File: src/rtl/audio_softmute_if.sv
// Sample/control bundle between the core audio outputs, the soft-mute stage and the DAC.
// The master modport drives samples, enable and mute; the slave modport drives DAC codes and status.
interface audio_softmute_if #(
    parameter int WIDTH     = 16,
    parameter int GAIN_BITS = 8
);
    logic                 ce;
    logic                 mute;
    logic [WIDTH-1:0]     in_l;
    logic [WIDTH-1:0]     in_r;
    logic [WIDTH-1:0]     d_l;
    logic [WIDTH-1:0]     d_r;
    logic                 active;
    logic [GAIN_BITS:0]   gain;

    modport master (
        output ce, mute, in_l, in_r,
        input  d_l, d_r, active, gain
    );

    modport slave (
        input  ce, mute, in_l, in_r,
        output d_l, d_r, active, gain
    );
endinterface

File: src/rtl/audio_softmute.sv
// Click-free soft mute: a linear gain ramp with power-up holdoff, applied to both channels,
// followed by signed-to-offset-binary conversion for the DAC. Two ce ticks of datapath latency.
module audio_softmute #(
    parameter int WIDTH     = 16,
    parameter int GAIN_BITS = 8,
    parameter int STEP_DIV  = 256,
    parameter int HOLDOFF   = 65536
) (
    input  logic          clk,
    input  logic          reset_n,
    audio_softmute_if.slave bus
);
    localparam int HOLD_W = (HOLDOFF > 1) ? $clog2(HOLDOFF) : 1;
    localparam int STEP_W = (STEP_DIV > 1) ? $clog2(STEP_DIV) : 1;
    localparam int PROD_W = WIDTH + GAIN_BITS + 1;

    localparam logic [GAIN_BITS:0] GAIN_ZERO = {(GAIN_BITS+1){1'b0}};
    localparam logic [GAIN_BITS:0] GAIN_ONE  = {{GAIN_BITS{1'b0}}, 1'b1};
    localparam logic [GAIN_BITS:0] GAIN_MAX  = {1'b1, {GAIN_BITS{1'b0}}};
    localparam logic [HOLD_W-1:0]  HOLD_ZERO = {HOLD_W{1'b0}};
    localparam logic [HOLD_W-1:0]  HOLD_ONE  = HOLD_W'(1);
    localparam logic [HOLD_W-1:0]  HOLD_LAST = HOLD_W'(HOLDOFF - 1);
    localparam logic [STEP_W-1:0]  STEP_ZERO = {STEP_W{1'b0}};
    localparam logic [STEP_W-1:0]  STEP_ONE  = STEP_W'(1);
    localparam logic [STEP_W-1:0]  STEP_LAST = STEP_W'(STEP_DIV - 1);
    localparam logic [WIDTH-1:0]   MIDSCALE  = {1'b1, {(WIDTH-1){1'b0}}};

    typedef enum logic [2:0] {
        ST_MUTED     = 3'd0,
        ST_HOLDOFF   = 3'd1,
        ST_RAMP_UP   = 3'd2,
        ST_RUN       = 3'd3,
        ST_RAMP_DOWN = 3'd4
    } state_t;

    state_t              state_r, state_s;
    logic [GAIN_BITS:0]  gain_r, gain_s;
    logic [HOLD_W-1:0]   hold_cnt_r, hold_cnt_s;
    logic [STEP_W-1:0]   step_cnt_r, step_cnt_s;
    logic                active_r, active_s;
    logic                step_done_s;

    logic signed [WIDTH-1:0]  s1_l_r, s1_r_r;
    logic [GAIN_BITS:0]       s1_gain_r;
    logic signed [PROD_W-1:0] gain_ext_s, prod_l_s, prod_r_s;
    logic [WIDTH-1:0]         d_l_r, d_r_r, d_l_s, d_r_s;
    logic                     unused_s;

    // Next-state, gain step and counter logic for the mute sequencer.
    always_comb begin
        state_s     = state_r;
        gain_s      = gain_r;
        hold_cnt_s  = hold_cnt_r;
        step_cnt_s  = step_cnt_r;
        step_done_s = (step_cnt_r == STEP_LAST);
        case (state_r)
            ST_MUTED: begin
                gain_s     = GAIN_ZERO;
                hold_cnt_s = HOLD_ZERO;
                if (!bus.mute) begin
                    state_s = ST_HOLDOFF;
                end else begin
                    state_s = ST_MUTED;
                end
            end
            ST_HOLDOFF: begin
                gain_s = GAIN_ZERO;
                if (bus.mute) begin
                    state_s = ST_MUTED;
                end else if (hold_cnt_r == HOLD_LAST) begin
                    state_s = ST_RAMP_UP;
                end else begin
                    hold_cnt_s = hold_cnt_r + HOLD_ONE;
                end
            end
            ST_RAMP_UP: begin
                if (bus.mute) begin
                    state_s = ST_RAMP_DOWN;
                end else if (gain_r == GAIN_MAX) begin
                    state_s = ST_RUN;
                end else if (step_done_s) begin
                    gain_s     = gain_r + GAIN_ONE;
                    step_cnt_s = STEP_ZERO;
                    if (gain_r == (GAIN_MAX - GAIN_ONE)) begin
                        state_s = ST_RUN;
                    end else begin
                        state_s = ST_RAMP_UP;
                    end
                end else begin
                    step_cnt_s = step_cnt_r + STEP_ONE;
                end
            end
            ST_RUN: begin
                gain_s = GAIN_MAX;
                if (bus.mute) begin
                    state_s = ST_RAMP_DOWN;
                end else begin
                    state_s = ST_RUN;
                end
            end
            ST_RAMP_DOWN: begin
                if (!bus.mute) begin
                    state_s = ST_RAMP_UP;
                end else if (gain_r == GAIN_ZERO) begin
                    state_s = ST_MUTED;
                end else if (step_done_s) begin
                    gain_s     = gain_r - GAIN_ONE;
                    step_cnt_s = STEP_ZERO;
                    if (gain_r == GAIN_ONE) begin
                        state_s = ST_MUTED;
                    end else begin
                        state_s = ST_RAMP_DOWN;
                    end
                end else begin
                    step_cnt_s = step_cnt_r + STEP_ONE;
                end
            end
            default: begin
                state_s    = ST_MUTED;
                gain_s     = GAIN_ZERO;
                hold_cnt_s = HOLD_ZERO;
            end
        endcase
        // Every state entry restarts the step divider.
        if (state_s != state_r) begin
            step_cnt_s = STEP_ZERO;
        end else begin
            step_cnt_s = step_cnt_s;
        end
        active_s = (state_s == ST_RAMP_UP) || (state_s == ST_RUN) || (state_s == ST_RAMP_DOWN);
    end

    // Sequencer state, gain and counter registers, advanced on ce only.
    always_ff @(posedge clk or negedge reset_n) begin
        if (!reset_n) begin
            state_r    <= ST_MUTED;
            gain_r     <= GAIN_ZERO;
            hold_cnt_r <= HOLD_ZERO;
            step_cnt_r <= STEP_ZERO;
            active_r   <= 1'b0;
        end else if (bus.ce) begin
            state_r    <= state_s;
            gain_r     <= gain_s;
            hold_cnt_r <= hold_cnt_s;
            step_cnt_r <= step_cnt_s;
            active_r   <= active_s;
        end
    end

    // Gain multiply with floor division by unity, then MSB flip to offset binary.
    always_comb begin
        gain_ext_s = PROD_W'($signed({1'b0, s1_gain_r}));
        prod_l_s   = PROD_W'(s1_l_r) * gain_ext_s;
        prod_r_s   = PROD_W'(s1_r_r) * gain_ext_s;
        d_l_s      = {~prod_l_s[GAIN_BITS+WIDTH-1], prod_l_s[GAIN_BITS+WIDTH-2:GAIN_BITS]};
        d_r_s      = {~prod_r_s[GAIN_BITS+WIDTH-1], prod_r_s[GAIN_BITS+WIDTH-2:GAIN_BITS]};
        unused_s   = ^{prod_l_s[PROD_W-1], prod_l_s[GAIN_BITS-1:0],
                       prod_r_s[PROD_W-1], prod_r_s[GAIN_BITS-1:0]};
    end

    // Two-stage sample pipeline; both channels share the same captured gain.
    always_ff @(posedge clk or negedge reset_n) begin
        if (!reset_n) begin
            s1_l_r    <= {WIDTH{1'b0}};
            s1_r_r    <= {WIDTH{1'b0}};
            s1_gain_r <= GAIN_ZERO;
            d_l_r     <= MIDSCALE;
            d_r_r     <= MIDSCALE;
        end else if (bus.ce) begin
            s1_l_r    <= bus.in_l;
            s1_r_r    <= bus.in_r;
            s1_gain_r <= gain_r;
            d_l_r     <= d_l_s;
            d_r_r     <= d_r_s;
        end
    end

    assign bus.d_l    = d_l_r;
    assign bus.d_r    = d_r_r;
    assign bus.active = active_r;
    assign bus.gain   = gain_r;
endmodule
File: src/flat_wrapper.sv
// flat-port wrapper written by rule: the top's interface ports become plain ports
module audio_softmute_flat 
#(
    parameter int WIDTH     = 16,
    parameter int GAIN_BITS = 8,
    parameter int STEP_DIV  = 256,
    parameter int HOLDOFF   = 65536
)
  (clk, reset_n, bus_ce, bus_mute, bus_in_l, bus_in_r, bus_d_l, bus_d_r, bus_active, bus_gain);
  audio_softmute_if #(.WIDTH(WIDTH), .GAIN_BITS(GAIN_BITS)) bus_i ();
  input  logic clk;
  input  logic reset_n;
  input wire logic [$bits(bus_i.ce)-1:0] bus_ce;
  input wire logic [$bits(bus_i.mute)-1:0] bus_mute;
  input wire logic [$bits(bus_i.in_l)-1:0] bus_in_l;
  input wire logic [$bits(bus_i.in_r)-1:0] bus_in_r;
  output wire logic [$bits(bus_i.d_l)-1:0] bus_d_l;
  output wire logic [$bits(bus_i.d_r)-1:0] bus_d_r;
  output wire logic [$bits(bus_i.active)-1:0] bus_active;
  output wire logic [$bits(bus_i.gain)-1:0] bus_gain;
  assign bus_i.ce = bus_ce;
  assign bus_i.mute = bus_mute;
  assign bus_i.in_l = bus_in_l;
  assign bus_i.in_r = bus_in_r;
  assign bus_d_l = bus_i.d_l;
  assign bus_d_r = bus_i.d_r;
  assign bus_active = bus_i.active;
  assign bus_gain = bus_i.gain;
  audio_softmute #(.WIDTH(WIDTH), .GAIN_BITS(GAIN_BITS), .STEP_DIV(STEP_DIV), .HOLDOFF(HOLDOFF)) u_core (.clk(clk), .reset_n(reset_n), .bus(bus_i));
endmodule
File: config.mk
export PLATFORM = asap7
export DESIGN_NAME = audio_softmute_flat
export DESIGN_NICKNAME = d
export VERILOG_FILES = /design/src/rtl/audio_softmute_if.sv /design/src/rtl/audio_softmute.sv /design/src/flat_wrapper.sv
export SDC_FILE = /design/constraint.sdc
export NUM_CORES = 1
export LEC_CHECK = 0
export BUFFER_PORTS_ARGS = -buffer_cell BUFx2_ASAP7_75t_R
export CELL_PAD_IN_SITES_DETAIL_PLACEMENT = 2
export CELL_PAD_IN_SITES_GLOBAL_PLACEMENT = 2
export CORE_MARGIN = 1
export CORE_UTILIZATION = 26
export CORNER = WC
export DETAILED_ROUTE_END_ITERATION = 8
export GPL_TIMING_DRIVEN = 0
export PLACE_DENSITY = 0.62
export SKIP_LAST_GASP = 1
export SYNTH_ARGS = -nofsm -noshare
export SYNTH_HDL_FRONTEND = slang
export SYNTH_SLANG_ARGS = --single-unit
File: constraint.sdc
# times in ps, capacitances in fF
create_clock -name clk -period 1480 [get_ports clk]
set_input_delay 222 -clock clk [delete_from_list [all_inputs] [get_ports clk]]
set_output_delay 222 -clock clk [all_outputs]
set_load 1 [all_outputs]
File: asap7_excerpts/config.mk
# Excerpt of asap7/config.mk
# The design's config.mk overrides what is set with ?=.
export DONT_USE_CELLS          = *x1p*_ASAP7* *xp*_ASAP7*
export DONT_USE_CELLS          += SDF* ICG*
export IO_PLACER_H             ?= M4
export IO_PLACER_V             ?= M5
export PLACE_DENSITY ?= 0.60
export MIN_ROUTING_LAYER       ?= M2
export MIN_CLK_ROUTING_LAYER   ?= M4
export MAX_ROUTING_LAYER       ?= M7
File: asap7_excerpts/tech.lef
# Excerpt of asap7/lef/asap7_tech_1x_201209.lef
LAYER M1
  TYPE ROUTING ;
  DIRECTION VERTICAL ;
  PITCH 0.036 ;
  WIDTH 0.018 ;
END M1
LAYER M2
  TYPE ROUTING ;
  DIRECTION HORIZONTAL ;
  WIDTH 0.018 ;
  PITCH 0.045 0.036 ;
END M2
LAYER M3
  TYPE ROUTING ;
  DIRECTION VERTICAL ;
  PITCH 0.036 ;
  WIDTH 0.018 ;
END M3
LAYER M4
  TYPE ROUTING ;
  DIRECTION HORIZONTAL ;
  PITCH 0.048 ;
  WIDTH 0.024 ;
END M4
LAYER M5
  TYPE ROUTING ;
  DIRECTION VERTICAL ;
  PITCH 0.048 ;
  WIDTH 0.024 ;
END M5
LAYER M6
  TYPE ROUTING ;
  DIRECTION HORIZONTAL ;
  PITCH 0.064 ;
  WIDTH 0.032 ;
END M6
LAYER M7
  TYPE ROUTING ;
  DIRECTION VERTICAL ;
  PITCH 0.064 ;
  WIDTH 0.032 ;
  TYPE ROUTING ;
  DIRECTION VERTICAL ;
END M7
# Excerpt of asap7/lef/asap7sc7p5t_28_R_1x_220121a.lef
SITE asap7sc7p5t
  CLASS CORE ;
  SIZE 0.054 BY 0.270 ;
END asap7sc7p5t
File: asap7_excerpts/setRC.tcl
# Excerpt of asap7/setRC.tcl
# Resistance in kohm and capacitance in fF, per um of wire. Final timing uses extracted values instead.
set_layer_rc -layer M2 -resistance 4.62311E-02 -capacitance 1.84542E-01
set_layer_rc -layer M3 -resistance 3.63251E-02 -capacitance 1.53955E-01
set_layer_rc -layer M4 -resistance 2.03083E-02 -capacitance 1.89434E-01
set_layer_rc -layer M5 -resistance 1.93005E-02 -capacitance 1.71593E-01
set_layer_rc -layer M6 -resistance 1.18619E-02 -capacitance 1.76146E-01
set_layer_rc -layer M7 -resistance 1.25311E-02 -capacitance 1.47030E-01
set_wire_rc -signal -resistance 3.23151E-02 -capacitance 1.73323E-01
set_wire_rc -clock -resistance 5.13971E-02 -capacitance 1.44549E-01
File: asap7_excerpts/cells.lib
/* An excerpt, not the whole library; the values are those that the flow read. It holds, for a
   selection of cell families, the type with the most instances after synthesis of the first run.
   Some cells of the worst setup path after synthesis of the first run are included. Some of that
   path's arcs have their delay table, in full. Of an arc's conditions, only those that set its
   delay on the path are kept. Further tables are examples, with their first few index points only.
   All files have the units and conditions of the first. Everything else is left out. */
/* asap7/lib/NLDM/asap7sc7p5t_INVBUF_RVT_SS_nldm_220122.lib.gz */
library (asap7sc7p5t_INVBUF_RVT_SS_nldm_211120) {
  delay_model : table_lookup;
  capacitive_load_unit (1,ff);
  leakage_power_unit : "1pW";
  time_unit : "1ps";
  voltage_unit : "1V";
  nom_temperature : 100;
  nom_voltage : 0.63;
  operating_conditions (PVT_0P63V_100C) {
    process : 1;
    temperature : 100;
    voltage : 0.63;
  }
  lu_table_template (delay_template_7x7_x1) {
    variable_1 : input_net_transition;
    variable_2 : total_output_net_capacitance;
  }
  cell (BUFx2_ASAP7_75t_R) {
    area : 0.0729;
    leakage_power () {
      value : 1885.9;
    }
    pin (Y) {
      direction : output;
      function : "A";
    }
    pin (A) {
      direction : input;
      capacitance : 0.5065;
      rise_capacitance : 0.5065;
      fall_capacitance : 0.506375;
    }
  }
  cell (INVx1_ASAP7_75t_R) {
    area : 0.04374;
    leakage_power () {
      value : 707.158;
    }
    pin (Y) {
      direction : output;
      function : "!A";
      timing () {
        related_pin : "A";
        timing_sense : negative_unate;
        timing_type : combinational;
        cell_rise (delay_template_7x7_x1) {
          index_1 ("5, 10, 20, 40, 80, 160, 320");
          index_2 ("0.72, 1.44, 2.88, 5.76, 11.52, 23.04, 46.08");
          values ( \
            "9.93603, 14.6233, 23.8787, 42.3144, 79.1168, 152.711, 299.817", \
            "11.7055, 16.4251, 25.6911, 44.1006, 80.8881, 154.471, 301.598", \
            "15.21, 20.0288, 29.3156, 47.7034, 84.4857, 158.116, 305.027", \
            "20.1677, 26.8262, 36.9058, 55.3468, 92.0173, 165.379, 312.396", \
            "26.7299, 36.0015, 49.924, 70.5385, 107.323, 180.453, 327.172", \
            "35.0102, 47.861, 67.3146, 96.2208, 137.845, 211.234, 357.597", \
            "45.5214, 63.2034, 89.6068, 130.32, 188.379, 272.288, 419.513" \
          );
        }
      }
    }
    pin (A) {
      direction : input;
      capacitance : 0.578766;
      rise_capacitance : 0.578766;
      fall_capacitance : 0.578112;
    }
  }
}
/* asap7/lib/NLDM/asap7sc7p5t_OA_RVT_SS_nldm_211120.lib.gz */
library (asap7sc7p5t_OA_RVT_SS_nldm_211120) {
  lu_table_template (delay_template_7x7_x1) {
    variable_1 : input_net_transition;
    variable_2 : total_output_net_capacitance;
  }
  cell (OA21x2_ASAP7_75t_R) {
    area : 0.10206;
    pin (Y) {
      direction : output;
      function : "(A1 * B) + (A2 * B)";
      timing () {
        related_pin : "A2";
        timing_sense : positive_unate;
        timing_type : combinational;
        cell_rise (delay_template_7x7_x1) {
          index_1 ("5, 10, 20, 40, 80, 160, 320");
          index_2 ("1.44, 2.88, 5.76, 11.52, 23.04, 46.08, 92.16");
          values ( \
            "29.5848, 35.3592, 45.4641, 64.3641, 101.466, 175.329, 322.85", \
            "31.1378, 36.9426, 47.0642, 66.0335, 103.02, 176.994, 324.393", \
            "34.4244, 40.1702, 50.2731, 69.1992, 106.305, 180.182, 327.698", \
            "40.7443, 46.4653, 56.5357, 75.4078, 112.544, 186.43, 333.962", \
            "50.5105, 56.3339, 66.6191, 85.5884, 122.577, 196.467, 344.012", \
            "64.0367, 69.9439, 80.5234, 99.415, 136.62, 210.302, 357.714", \
            "82.2653, 89.0499, 99.8085, 118.842, 156.047, 230.186, 377.94" \
          );
        }
      }
    }
    pin (A1) {
      direction : input;
      capacitance : 0.513005;
      rise_capacitance : 0.508331;
      fall_capacitance : 0.513005;
    }
    pin (A2) {
      direction : input;
      capacitance : 0.542924;
      rise_capacitance : 0.542924;
      fall_capacitance : 0.542145;
    }
    pin (B) {
      direction : input;
      capacitance : 0.531608;
      rise_capacitance : 0.531608;
      fall_capacitance : 0.525547;
    }
  }
}
/* asap7/lib/NLDM/asap7sc7p5t_SEQ_RVT_SS_nldm_220123.lib */
library (asap7sc7p5t_SEQ_RVT_SS_nldm_220123) {
  cell (DFFASRHQNx1_ASAP7_75t_R) {
    area : 0.37908;
    leakage_power () {
      value : 4004.39;
    }
    pin (QN) {
      direction : output;
      function : "IQN";
    }
    pin (CLK) {
      direction : input;
      capacitance : 0.433982;
      rise_capacitance : 0.433982;
      fall_capacitance : 0.433396;
    }
    pin (D) {
      direction : input;
      capacitance : 0.527811;
      rise_capacitance : 0.527811;
      fall_capacitance : 0.521693;
    }
    pin (RESETN) {
      direction : input;
      capacitance : 0.704025;
      rise_capacitance : 0.704025;
      fall_capacitance : 0.701066;
    }
    pin (SETN) {
      direction : input;
      capacitance : 1.02641;
      rise_capacitance : 1.02641;
      fall_capacitance : 1.0259;
    }
    ff (IQN,IQNN) {
      clear : "!SETN";
      clocked_on : "CLK";
      next_state : "!D";
      preset : "!RESETN";
    }
  }
}
/* asap7/lib/NLDM/asap7sc7p5t_SIMPLE_RVT_SS_nldm_211120.lib.gz */
library (asap7sc7p5t_SIMPLE_RVT_SS_nldm_211120) {
  lu_table_template (delay_template_7x7_x1) {
    variable_1 : input_net_transition;
    variable_2 : total_output_net_capacitance;
  }
  power_lut_template (power_template_7x7_x1) {
    variable_1 : input_transition_time;
    variable_2 : total_output_net_capacitance;
  }
  cell (FAx1_ASAP7_75t_R) {
    area : 0.20412;
    leakage_power () {
      value : 2874.07;
    }
    pin (CON) {
      direction : output;
      function : "(!A * !B) + (!A * !CI) + (!B * !CI)";
      timing () {
        related_pin : "B";
        timing_sense : negative_unate;
        timing_type : combinational;
        when : "(A * !CI)";
        cell_fall (delay_template_7x7_x1) {
          index_1 ("5, 10, 20, 40, 80, 160, 320");
          index_2 ("0.72, 1.44, 2.88, 5.76, 11.52, 23.04, 46.08");
          values ( \
            "22.4588, 28.977, 41.7953, 67.0222, 117.273, 217.673, 418.166", \
            "23.9344, 30.4979, 43.3284, 68.6762, 118.922, 219.25, 419.822", \
            "27.1778, 33.797, 46.5615, 71.9122, 122.16, 222.552, 423.086", \
            "33.8558, 40.5601, 53.4669, 78.4952, 128.978, 229.143, 429.598", \
            "44.6751, 53.2477, 67.4254, 92.7212, 143.199, 243.476, 443.28", \
            "59.0728, 70.7241, 89.9489, 120.46, 170.88, 270.943, 471.08", \
            "78.7214, 94.3985, 120.007, 161.553, 225.56, 325.76, 524.964" \
          );
        }
      }
      internal_power () {
        related_pin : "CI";
        when : "(!A * B)";
        rise_power (power_template_7x7_x1) {
          index_1 ("5, 10, 20");
          index_2 ("0.72, 1.44");
          values ( \
            "0.164031, 0.164615", \
            "0.163031, 0.16404", \
            "0.160491, 0.161748" \
          );
        }
      }
    }
    pin (SN) {
      direction : output;
      function : "(A * B * !CI) + (A * !B * CI) + (!A * B * CI) + (!A * !B * !CI)";
    }
    pin (A) {
      direction : input;
      capacitance : 1.68142;
      rise_capacitance : 1.68142;
      fall_capacitance : 1.67812;
    }
    pin (B) {
      direction : input;
      capacitance : 1.83977;
      rise_capacitance : 1.83875;
      fall_capacitance : 1.83977;
    }
    pin (CI) {
      direction : input;
      capacitance : 1.3961;
      rise_capacitance : 1.3915;
      fall_capacitance : 1.3961;
    }
  }
  cell (NOR2x1_ASAP7_75t_R) {
    area : 0.08748;
    leakage_power () {
      value : 1352.53;
    }
    pin (Y) {
      direction : output;
      function : "(!A * !B)";
    }
    pin (A) {
      direction : input;
      capacitance : 0.940205;
      rise_capacitance : 0.913092;
      fall_capacitance : 0.940205;
    }
    pin (B) {
      direction : input;
      capacitance : 0.955654;
      rise_capacitance : 0.955654;
      fall_capacitance : 0.953931;
    }
  }
}
* Use of the excerpt's cells after synthesis of the first run
** Instances and area
- INVx1 :: number 419, area of all instances 18.327 um^2
- NOR2x1 :: number 287, area of all instances 25.107 um^2
- FAx1 :: number 210, area of all instances 42.865 um^2
- BUFx2 :: number 114, area of all instances 8.311 um^2
- DFFASRHQNx1 :: number 110, area of all instances 41.699 um^2
- OA21x2 :: number 65, area of all instances 6.634 um^2
- types not in the excerpt (36) :: number 708, area of all instances 79.811 um^2
- total :: number 1913, area of all instances 222.753 um^2

* Cell delays on the worst setup path before layout of the first run
No wires, ideal clock.
** Launch
- Kind :: reg2reg
- Launch clock arrival :: 0.0 ps
** Arc by arc
- DFFASRHQNx1 :: timing arc CLK->QN, edge in and out rise->rise, input transition 0.0 ps, output load 0.99 fF, cell delay 76.7 ps
- BUFx2 :: timing arc A->Y, edge in and out rise->rise, input transition 34.4 ps, output load 6.91 fF, cell delay 53.5 ps
- BUFx2 :: timing arc A->Y, edge in and out rise->rise, input transition 54.5 ps, output load 6.66 fF, cell delay 58.4 ps
- BUFx2 :: timing arc A->Y, edge in and out rise->rise, input transition 53.1 ps, output load 9.39 fF, cell delay 66.9 ps
- NOR2x1 :: timing arc A->Y, edge in and out rise->fall, input transition 72.0 ps, output load 1.68 fF, cell delay 38.4 ps
- FAx1 :: timing arc A->SN, edge in and out fall->fall, input transition 38.4 ps, output load 0.58 fF, cell delay 62.5 ps
- INVx1 :: timing arc A->Y, edge in and out fall->rise, input transition 37.4 ps, output load 1.68 fF, cell delay 27.6 ps
- FAx1 :: timing arc A->SN, edge in and out rise->fall, input transition 33.7 ps, output load 1.79 fF, cell delay 98.3 ps
- XOR2x2 :: timing arc A->Y, edge in and out fall->rise, input transition 67.6 ps, output load 1.84 fF, cell delay 66.5 ps
- FAx1 :: timing arc B->CON, edge in and out rise->fall, input transition 24.4 ps, output load 0.58 fF, cell delay 27.3 ps
- FAx1 :: timing arc CON->SN, edge in and out fall->rise, input transition 34.8 ps, output load 0.58 fF, cell delay 24.8 ps
- INVx1 :: timing arc A->Y, edge in and out rise->fall, input transition 54.4 ps, output load 1.84 fF, cell delay 29.3 ps
- FAx1 :: timing arc B->CON, edge in and out fall->rise, input transition 31.2 ps, output load 3.53 fF, cell delay 75.3 ps
- FAx1 :: timing arc CON->SN, edge in and out rise->fall, input transition 130.4 ps, output load 1.44 fF, cell delay 49.2 ps
- AO32x1 :: timing arc B2->Y, edge in and out fall->fall, input transition 58.9 ps, output load 0.90 fF, cell delay 60.4 ps
- AOI211x1 :: timing arc C->Y, edge in and out fall->rise, input transition 21.0 ps, output load 0.53 fF, cell delay 20.4 ps
- AND4x1 :: timing arc D->Y, edge in and out rise->rise, input transition 30.3 ps, output load 1.17 fF, cell delay 52.2 ps
- OAI21x1 :: timing arc B->Y, edge in and out rise->fall, input transition 29.2 ps, output load 1.14 fF, cell delay 20.8 ps
- OA211x2 :: timing arc B->Y, edge in and out fall->fall, input transition 23.6 ps, output load 0.51 fF, cell delay 54.8 ps
- OR3x1 :: timing arc B->Y, edge in and out fall->fall, input transition 19.7 ps, output load 1.72 fF, cell delay 52.8 ps
- OA211x2 :: timing arc B->Y, edge in and out fall->fall, input transition 29.2 ps, output load 2.86 fF, cell delay 67.0 ps
- OA31x2 :: timing arc A1->Y, edge in and out fall->fall, input transition 31.8 ps, output load 2.17 fF, cell delay 45.3 ps
- OA21x2 :: timing arc A1->Y, edge in and out fall->fall, input transition 24.2 ps, output load 2.49 fF, cell delay 44.7 ps
- XNOR2x2 :: timing arc B->Y, edge in and out fall->rise, input transition 23.1 ps, output load 0.54 fF, cell delay 44.4 ps
- OA21x2 :: timing arc A2->Y, edge in and out rise->rise, input transition 13.7 ps, output load 0.53 fF, cell delay 28.7 ps
** At the end point
- Data arrival time :: 1246.1 ps
- Data required time :: 1445.9 ps
- Slack :: 199.7 ps

==> flow_summary.toml, run 1 <==
[outcome]
status = "finished, final reports clean"

[global_routing]
grt_overflow = 0
track_usage_pct = 7.88
grt_pass1_vias = 16260
grt_pass1_wl_mm = 9.44
grt_max_degree = 43

[hold_path]
whs_endpoint = "u_core.bus.d_l[5]"
min_path_cells = 1
hold_path_class = "flop to flop"
hp-start = "u_core.bus.d_l[5]"

[die]
fp.dieArea_sq_um = 978
pin_count = 78
initial_core_util_pct = 26.1
rows = 108
die_w_microns = 31.3
dieHeight_microns = 31.3
core_sq_um = 852

[finish]
area_growth_pct = 9.84
layout_common_cells = "INVx1 (419), NOR2x1 (287), FAx1 (210)"
final_nets = 2358
final_common_cell = "INVx1"
diodes = 0
layout-drive-gt1-share_pct = 29.1
fin_util_pct = 28.7
fillCellCount = 4797

[worst_setup_path]
worstPathRequired_ps = 1543
slowest_stage = "FAx1"
crit_path_frequent_cell = "FAx1"
arrival_ps = 1480
timing.rr.end = "u_core.bus.d_l[14]"
slowest_delay_ps = 138
reg2reg_from = "u_core.s1_gain_r[1]"
cpLargestDelayFamily = "compound AO/OA/AOI/OAI gates"
end_kind = "flop"
path_buf_inv = 6
r2r_cells = 23
reg2reg_setup_slack_ps = 63
start_kind = "flop"
cp_max_fo = 10
path_cells = "BUFx2 > BUFx2 > BUFx3 > NOR2x1 > FAx1 > INVx1 > FAx1 > XOR2x2 > FAx1 > INVx1 > FAx1 > AO32x1 > AOI211x1 > AND4x1 > OAI21x1 > OA211x2 > OR3x1 > AO32x1 > AO21x1 > AO21x1 > NAND2x1 > OA211x2 > BUFx2"
path_class = "flop to flop"

[clocking]
cts_tree = "built"
root_buffer = "BUFx8"
cts_buffers = 9
path_clk_slew_ps = 33
clk_latency_ps = 90
clk_path_buf_depth = 2
cts.sink_count = 110
cts_max_level = 3
ctsHoldBuffers = 0

[synth]
synth_cell_types = 42
async_reset_ff_share_pct = 100
avgSynthCellArea_sq_um = 0.116
ys_warn_count = 1
synthFlopType = "DFFASRHQNx1"
synthCells = 1913
yosysSeqAreaShare_pct = 18.7
synth_seq_cells = 110
syn-cell-area_sq_um = 223

[drt]
drt_pass1_iterations = 3
drt_iter0_drc = 302
drt-total-wl_mm = 6.23
vias_per_cell = 6.73
drc_errors = 0
wl_per_cell_microns = 2.61
vias = 16068
antenna_left = 0

[run]
cap_viol_max_count = 0

[timing]
fin_setup_tns_ps = 0
drv_slew = 0
hold_viol = 0
finalCritPeriodShare_pct = 95.7
max_freq_mhz = 706
maxSlewHeadroom_pct = 21.2
fin_skew_ps = 5.58
rsz0062_at_grt = "false"
tightest_slew_ps = 252
final.min_clock_period_ps = 1417
setup_viol = 0

[placed_design]
port_buffers = 76
place.gp.congestion = 0.565
dp_hpwl_mm = 5.01
## cells in the mapped netlist (4+ instances only)
cell / count / area [sq um]
INVx1: 419 / 18.3
NOR2x1: 287 / 25.1
FAx1: 210 / 42.9
BUFx2: 114 / 8.31
DFFASRHQNx1: 110 / 41.7
XNOR2x2: 96 / 15.4
AO21x1: 93 / 8.14
OR2x2: 84 / 7.35
OA21x2: 65 / 6.63
NAND2x1: 63 / 5.51
OR3x1: 56 / 4.90
MAJx2: 49 / 6.43
AND3x1: 41 / 3.59
XOR2x2: 41 / 6.58
AND2x2: 35 / 3.06
OAI21x1: 27 / 3.15
OR4x1: 27 / 2.76
OA211x2: 15 / 1.75
AOI21x1: 14 / 1.63
AO32x1: 9 / 1.05
AND4x1: 7 / 0.714
OA22x2: 7 / 1.02
OAI22x1: 6 / 0.875
AOI221x1: 4 / 0.816
## worst max path at each step
stage | from | end | slack (ps) | cells after the start
after floorplan | u_core.s1_gain_r[1] | u_core.bus.d_l[11] | 200 | 22
after global placement | u_core.s1_gain_r[1] | u_core.bus.d_l[14] | 24 | 23
after detailed placement | u_core.s1_gain_r[1] | u_core.bus.d_l[14] | 11 | 23
after CTS | u_core.s1_gain_r[1] | u_core.bus.d_l[14] | 5 | 23
after global routing | u_core.s1_gain_r[1] | u_core.bus.d_l[14] | 5 | 23
final | u_core.s1_gain_r[1] | u_core.bus.d_l[14] | 63 | 23
## routing by layer
layer	routed length [microns]	up-vias	part of all wire [%]	GRT usage (%)
M1	-	5638	-	-
M2	2630	9858	42	18.7
M3	3230	511	52	17.0
M4	284	61	4.6	1.15
M5	88	0	1.4	1.17
M6	0	0	0	0
M7	0	-	0	0
## area by class of cell
class / count / area [sq um] / area share (%)
Clock buffer: 10 / 1.75 / 0.715
Timing Repair Buffer: 79 / 6.44 / 2.63
Tap cell: 271 / 7.90 / 3.23
Multi-Input combinational cell: 1267 / 154 / 63.0
Sequential cell: 110 / 41.7 / 17.0
Buffer: 116 / 8.51 / 3.48
Inverter: 419 / 18.3 / 7.49
Clock inverter: 6 / 1.02 / 0.417
Tie cell: 110 / 4.81 / 1.97
## worst register-to-register path, delay by kind of cell (launching register included)
family,cells,stage delay [ps]
AO/OA/AOI/OAI,8,392
flip-flops,1,91
adder cells (fa/ha/maj),4,365
buffers and inverters,6,293
XOR/XNOR,1,72
AND/OR/NAND/NOR,4,179
## sequential cells by signal, summed over array words and instances, names as in the netlist
| register | count |
|---|---|
| u_core.s1_l_r | 16 |
| u_core.bus.active | 1 |
| u_core.s1_gain_r | 9 |
| u_core.bus.gain | 9 |
| u_core.state_r | 3 |
| u_core.step_cnt_r | 8 |
| u_core.bus.d_l | 16 |
| u_core.bus.d_r | 16 |
| u_core.s1_r_r | 16 |
| u_core.hold_cnt_r | 16 |
## cell families (layout without fill, tap and decap cells)
kind of cell | after synthesis | count (layout) | synth area share, %
xor gates and xnor gates | 138 | 138 | 9.94
other | 1 | 110 | 0.0196
AOI/OAI and AO/OA | 260 | 260 | 12.7
buffers and inverters | 535 | 630 | 12.0
and+or+nand+nor | 610 | 610 | 24.4
adders and majority gates | 259 | 259 | 22.1
DFF | 110 | 110 | 18.7
## what timing repair did
action	in CTS	in global routing
endpoints found under the setup margin	0	8
resized for setup	0	2
setup buffers	0	1
## through the flow
stage | instance area [sq um] | std cells | hold WS (ps) | setup WS [ps]
floorplan | 228 | 2022 | 80.9 | 200
global placement | 241 | 2369 | 84.9 | 24.4
detailed placement | 242 | 2371 | 86.2 | 10.6
CTS | 245 | 2387 | 87.7 | 4.53
global route | 245 | 2388 | 90.1 | 4.53
finish | 245 | 2388 | 85.8 | 63.2
Power of run 1 is left out: the tool's default activity adds up to more than one toggle a clock period on the data nets, which glitch-free logic cannot reach.
==> run 2, diff against run 1 <==
--- a/config.mk
+++ b/config.mk
@@ -5,6 +5,7 @@
 export SDC_FILE = /design/constraint.sdc
 export NUM_CORES = 1
 export LEC_CHECK = 0
+export ABC_AREA = 1
 export BUFFER_PORTS_ARGS = -buffer_cell BUFx2_ASAP7_75t_R
 export CELL_PAD_IN_SITES_DETAIL_PLACEMENT = 2
 export CELL_PAD_IN_SITES_GLOBAL_PLACEMENT = 2
==> flow_summary.toml, run 2 <==
[drt]
vias = 16022
drt_pass1_iterations = 4
m2_length_mm = 2.43
drc_errors = 0
vias_per_cell = 6.40
antenna_left = 0
dr_wl_m3_mm = 3.25
drt_iter0_drc = 222
wl_m4_microns = 218
wl_per_cell_microns = 2.39
drt-total-wl_mm = 5.98

[synth]
synthTopCellsByCount = "INVx1 (487), NOR2x1 (399), FAx1 (210)"
yosysSeqAreaShare_pct = 18.3
synth_top_cell_area_share_pct = 18.8
synth_seq_cells = 110
syn-cell-area_sq_um = 228
ys_warn_count = 1
synth_most_common_cell = "INVx1"
async_reset_ff_share_pct = 100
yosys.area.top_type = "FAx1"
synthCells = 2027
synth_top_cells_by_area = "FAx1 (19%), DFFASRHQNx1 (18%), NOR2x1 (15%)"
synthFlopType = "DFFASRHQNx1"
avgSynthCellArea_sq_um = 0.113
synth_cell_types = 42

[worst_setup_path]
cp_max_fo = 10
path_class = "flop to flop"
end_kind = "flop"
reg2reg_from = "u_core.s1_gain_r[4]"
arrival_ps = 1352
start_kind = "flop"
timing.rr.end = "u_core.bus.d_r[14]"
worstPathRequired_ps = 1544
reg2reg_setup_slack_ps = 192
r2r_cells = 22

[die]
rows = 109
pin_count = 78
dieHeight_microns = 31.6
initial_core_util_pct = 26.2
die_w_microns = 31.6
core_sq_um = 869
fp.dieArea_sq_um = 1000

[timing]
final.min_clock_period_ps = 1288
fin_setup_tns_ps = 0
holdWs_ps = 82.8
drv_slew = 0
hold_viol = 0
rsz0062_at_grt = "false"
maxSlewHeadroom_pct = 23.5
fin_skew_ps = 5.96
tightest_slew_ps = 245
finalCritPeriodShare_pct = 87.0
setup_viol = 0
max_freq_mhz = 776
timing.final.ws_setup_ps = 192

[placed_design]
port_buffers = 76
pre_cts_slack_ps = 184
place.gp.congestion = 0.554
dp_hpwl_mm = 4.92
post-place-cells = 2487

[outcome]
status = "finished, final reports clean"

[global_routing]
track_usage_pct = 7.47
grt_pass1_vias = 16739
grt_pass1_wl_mm = 9.31
grt_overflow = 0
grt_max_degree = 46

[pwr]
power_frac_clock_pct = 39.1
p_comb_share_pct = 24.4
switchingPower_uw = 54.0
seqPwrFrac_pct = 36.5
switching_share_pct = 40.3
irDropWorstVdd_uv = 388
powerDensity_mw_per_mm2 = 536
p_int_uw = 77.0
power.leakage_uw = 3.20

[finish]
finalNonFillerCells = 2503
final_nets = 2471
fin_util_pct = 28.8
layout_common_cells = "INVx1 (487), NOR2x1 (399), FAx1 (210)"
final_common_cell = "INVx1"
diodes = 0
area_growth_pct = 9.81
fillCellCount = 5024
layout-drive-gt1-share_pct = 22.8

[clocking]
ctsResizeCount = 0
cts_setup_buffers = 0
clk_path_buf_depth = 2
ctsHoldBuffers = 0
cts_tree = "built"
cts_buffers = 9
cts_max_level = 3
clk_latency_ps = 92
root_buffer = "BUFx8"
path_clk_slew_ps = 39
cts.sink_count = 110

[hold_path]
hold_path_class = "flop to flop"
whs_endpoint = "u_core.bus.d_r[13]"
hp-start = "u_core.bus.d_r[13]"
min_path_cells = 1

[run]
cap_viol_max_count = 0
==> run 2: metrics by stage <==
stage / instance area, sq um / total power (uW)
after floorplan: 233 / 74.1
after global placement: 246 / 82.7
after detailed placement: 247 / 83.5
after CTS: 250 / 137
after global routing: 250 / 141
final: 250 / 134
==> run 2: power by group through the flow <==
stage	sequential [uW]	clock, uW	combinational [uW]
after floorplan	50.0	0	24.1
after global placement	50.3	0	32.4
after detailed placement	50.3	0	33.3
after CTS	49.0	54.8	33.4
after global routing	49.1	57.1	34.8
final	49.0	52.5	32.8
==> run 2: worst max-delay path: stages (launching register included) <==
cell and delay, ps:
DFFASRHQNx1 145, BUFx2 90, BUFx2 88, NOR2x1 45, FAx1 70, INVx1 30
FAx1 60, INVx1 31, FAx1 79, INVx1 33, FAx1 64, INVx1 28
FAx1 102, XOR2x2 79, AND2x2 38, INVx1 19, OA21x2 41, OA21x2 37
OR3x1 42, OA211x2 56, OAI21x1 15, XOR2x2 44, AOI21x1 17
==> run 2: layout make-up <==
class / instances / area (sq um) / area share (%)
flip-flops and latches: 110 / 41.7 / 16.7
inverters: 498 / 22.0 / 8.77
tie cells: 110 / 4.81 / 1.92
clock buffers: 10 / 1.78 / 0.710
multi-input cells: 1322 / 157 / 62.8
plain buffers: 96 / 7.03 / 2.81
well taps: 273 / 7.96 / 3.18
clock inverters: 6 / 1.37 / 0.547
repair buffers: 78 / 6.49 / 2.59
==> run 2: worst max-delay path by stage <==
stage | startpoint | endpoint | slack [ps] | cells past startpoint
2_1_floorplan | u_core.s1_gain_r[4] | u_core.bus.d_r[14] | 329 | 22
3_3_place_gp | u_core.s1_gain_r[4] | u_core.bus.d_r[14] | 203 | 22
3_5_place_dp | u_core.s1_gain_r[4] | u_core.bus.d_r[14] | 184 | 22
4_1_cts | u_core.s1_gain_r[4] | u_core.bus.d_r[14] | 180 | 22
5_1_grt | u_core.s1_gain_r[4] | u_core.bus.d_r[14] | 123 | 22
6_report | u_core.s1_gain_r[4] | u_core.bus.d_r[14] | 192 | 22
==> run 2: cell families (layout without fill, tap and decap cells) <==
kind of cell	Yosys count	after routing	share of synthesized area (%)
DFF	110	110	18.3
adders and majority gates	214	214	19.0
other	1	110	0.0192
buffers and inverters	594	688	12.7
and+or+nand+nor	676	676	26.5
AOI/OAI and AO/OA	286	286	13.2
xor gates and xnor gates	146	146	10.3
==> run 2: metal layers <==
layer,track usage [%],share of wire [%]
M2,16.7,41
M3,17.0,54
M4,1.02,3.6
M5,1.06,1.3
M6,0,0
M7,0,0
Power figures use the tool's default switching activity.
==> run 3, diff against run 2 <==
--- a/config.mk
+++ b/config.mk
@@ -14,8 +14,9 @@
 export CORNER = WC
 export DETAILED_ROUTE_END_ITERATION = 8
 export GPL_TIMING_DRIVEN = 0
-export PLACE_DENSITY = 0.62
+export PLACE_DENSITY_LB_ADDON = 0.12
 export SKIP_LAST_GASP = 1
 export SYNTH_ARGS = -nofsm -noshare
 export SYNTH_HDL_FRONTEND = slang
 export SYNTH_SLANG_ARGS = --single-unit
+export TNS_END_PERCENT = 100
==> flow_summary.toml, run 3 (same netlist as run 2, synthesis figures left out) <==
[outcome]
status = "finished, final reports clean"

[worst_setup_path]
timing.rr.end = "u_core.bus.d_r[7]"
reg2reg_setup_slack_ps = 190
worstPathRequired_ps = 1546
cp_max_fo = 10
start_kind = "flop"
reg2reg_from = "u_core.s1_gain_r[4]"
r2r_cells = 23
end_kind = "flop"
arrival_ps = 1357
path_class = "flop to flop"

[timing]
setup_viol = 0
fin_setup_tns_ps = 0
tightest_slew_ps = 235
drv_slew = 0
max_freq_mhz = 775
final.min_clock_period_ps = 1290
maxSlewHeadroom_pct = 26.6
hold_viol = 0
finalCritPeriodShare_pct = 87.2
rsz0062_at_grt = "false"
fin_skew_ps = 10.3

[finish]
layout-drive-gt1-share_pct = 22.8
area_growth_pct = 9.76
finalNonFillerCells = 2503
final_nets = 2471
layout_common_cells = "INVx1 (487), NOR2x1 (399), FAx1 (210)"
fillCellCount = 5006
fin_util_pct = 28.8
diodes = 0
final_common_cell = "INVx1"
final-seq-area_sq_um = 41.7
multiInputGateArea_sq_um = 157

[pwr]
switchingPower_uw = 55.4
irDropWorstVdd_uv = 353
power.leakage_uw = 3.19
p_comb_share_pct = 24.5
p_int_uw = 75.3
powerDensity_mw_per_mm2 = 535
power_frac_clock_pct = 39.0
seqPwrFrac_pct = 36.5
switching_share_pct = 41.3
p_total_uw = 134

[clocking]
clk_path_buf_depth = 2
root_buffer = "BUFx8"
cts_tree = "built"
path_clk_slew_ps = 43
cts.sink_count = 110
ctsResizeCount = 0
ctsHoldBuffers = 0
cts_max_level = 3
cts_setup_buffers = 0
cts_buffers = 9
clk_latency_ps = 95

[global_routing]
grt_max_degree = 42
grt_pass1_vias = 16673
grt_overflow = 0
track_usage_pct = 7.73
grt_pass1_wl_mm = 9.54

[drt]
drt_iter0_drc = 204
vias = 15765
vias_per_cell = 6.30
drt-total-wl_mm = 6.13
antenna_left = 0
drc_errors = 0
drt_pass1_iterations = 4
wl_per_cell_microns = 2.45

[run]
cap_viol_max_count = 0

[die]
rows = 109
fp.dieArea_sq_um = 1000
core_sq_um = 869
initial_core_util_pct = 26.2
die_w_microns = 31.6
pin_count = 78
dieHeight_microns = 31.6

[placed_design]
place.gp.congestion = 0.545
port_buffers = 76
dp_hpwl_mm = 5.08
post-place-cells = 2487

[hold_path]
hold_path_class = "flop to flop"
min_path_cells = 1
whs_endpoint = "u_core.bus.d_r[15]"
hp-start = "u_core.bus.d_r[15]"
==> run 3: cell types whose count changed in the layout (fill, tap and decap cells not counted) <==
cell,change
BUFx10,-1
BUFx24,-1
CKINVDCx8,-1
INVx11,+1
CKINVDCx6p67,+2
INVx6,-1
CKINVDCx5p33,-1
BUFx16f,+1
INVx4,+1
==> run 3: layout make-up <==
| type | instances | share of cell area (%) |
|---|---|---|
| inverter | 498 | 8.77 |
| timing repair buffer | 78 | 2.55 |
| sequential | 110 | 16.7 |
| buffer | 96 | 2.81 |
| clock inverter | 7 | 0.635 |
| multi-input combinational | 1322 | 62.8 |
| tie | 110 | 1.92 |
| tap | 273 | 3.18 |
| clock buffer | 9 | 0.629 |
==> run 3: worst max path at each step <==
stage / cells after the start / start / endpoint
after floorplan: 22 / u_core.s1_gain_r[4] / u_core.bus.d_r[14]
after global placement: 23 / u_core.s1_gain_r[4] / u_core.bus.d_r[7]
after detailed placement: 23 / u_core.s1_gain_r[4] / u_core.bus.d_r[7]
after CTS: 23 / u_core.s1_gain_r[4] / u_core.bus.d_r[7]
after global routing: 23 / u_core.s1_gain_r[4] / u_core.bus.d_r[7]
final: 23 / u_core.s1_gain_r[4] / u_core.bus.d_r[7]
==> run 3: metrics by stage <==
stage | setup slack [ps] | area (sq um) | hold WS, ps
final | 190 | 250 | 82.5
after global routing | 112 | 250 | 85.8
after CTS | 168 | 250 | 83.4
after detailed placement | 176 | 247 | 83.8
after global placement | 184 | 246 | 83.8
after floorplan | 329 | 233 | 79.1
==> run 3: per-layer routing <==
layer,wire (microns),vias to the layer above,global-route usage (%)
M2,2620,9602,17.9
M4,189,64,1.10
M1,-,5769,-
M3,3230,330,16.9
M5,90,0,1.34
M7,0,-,0
M6,0,0,0
==> run 3: critical path, stage by stage (launching register included) <==
cell	delay, ps
DFFASRHQNx1	138
BUFx2	90
BUFx2	89
NOR2x1	40
FAx1	69
INVx1	30
FAx1	65
INVx1	30
FAx1	72
INVx1	33
FAx1	82
INVx1	37
FAx1	111
XOR2x2	79
AND2x2	40
INVx1	16
NOR2x1	17
INVx1	16
AOI21x1	35
OAI21x1	32
NAND2x1	43
AND2x2	41
OA21x2	30
AO21x1	24
==> run 3: power by group through the flow <==
stage | Combinational [uW] | Sequential, uW | Clock (uW)
2_1_floorplan | 24.1 | 50.0 | 0
3_3_place_gp | 32.6 | 50.3 | 0
3_5_place_dp | 33.4 | 50.3 | 0
4_1_cts | 33.5 | 49.0 | 54.9
5_1_grt | 34.9 | 49.1 | 57.5
6_report | 32.7 | 48.9 | 52.2
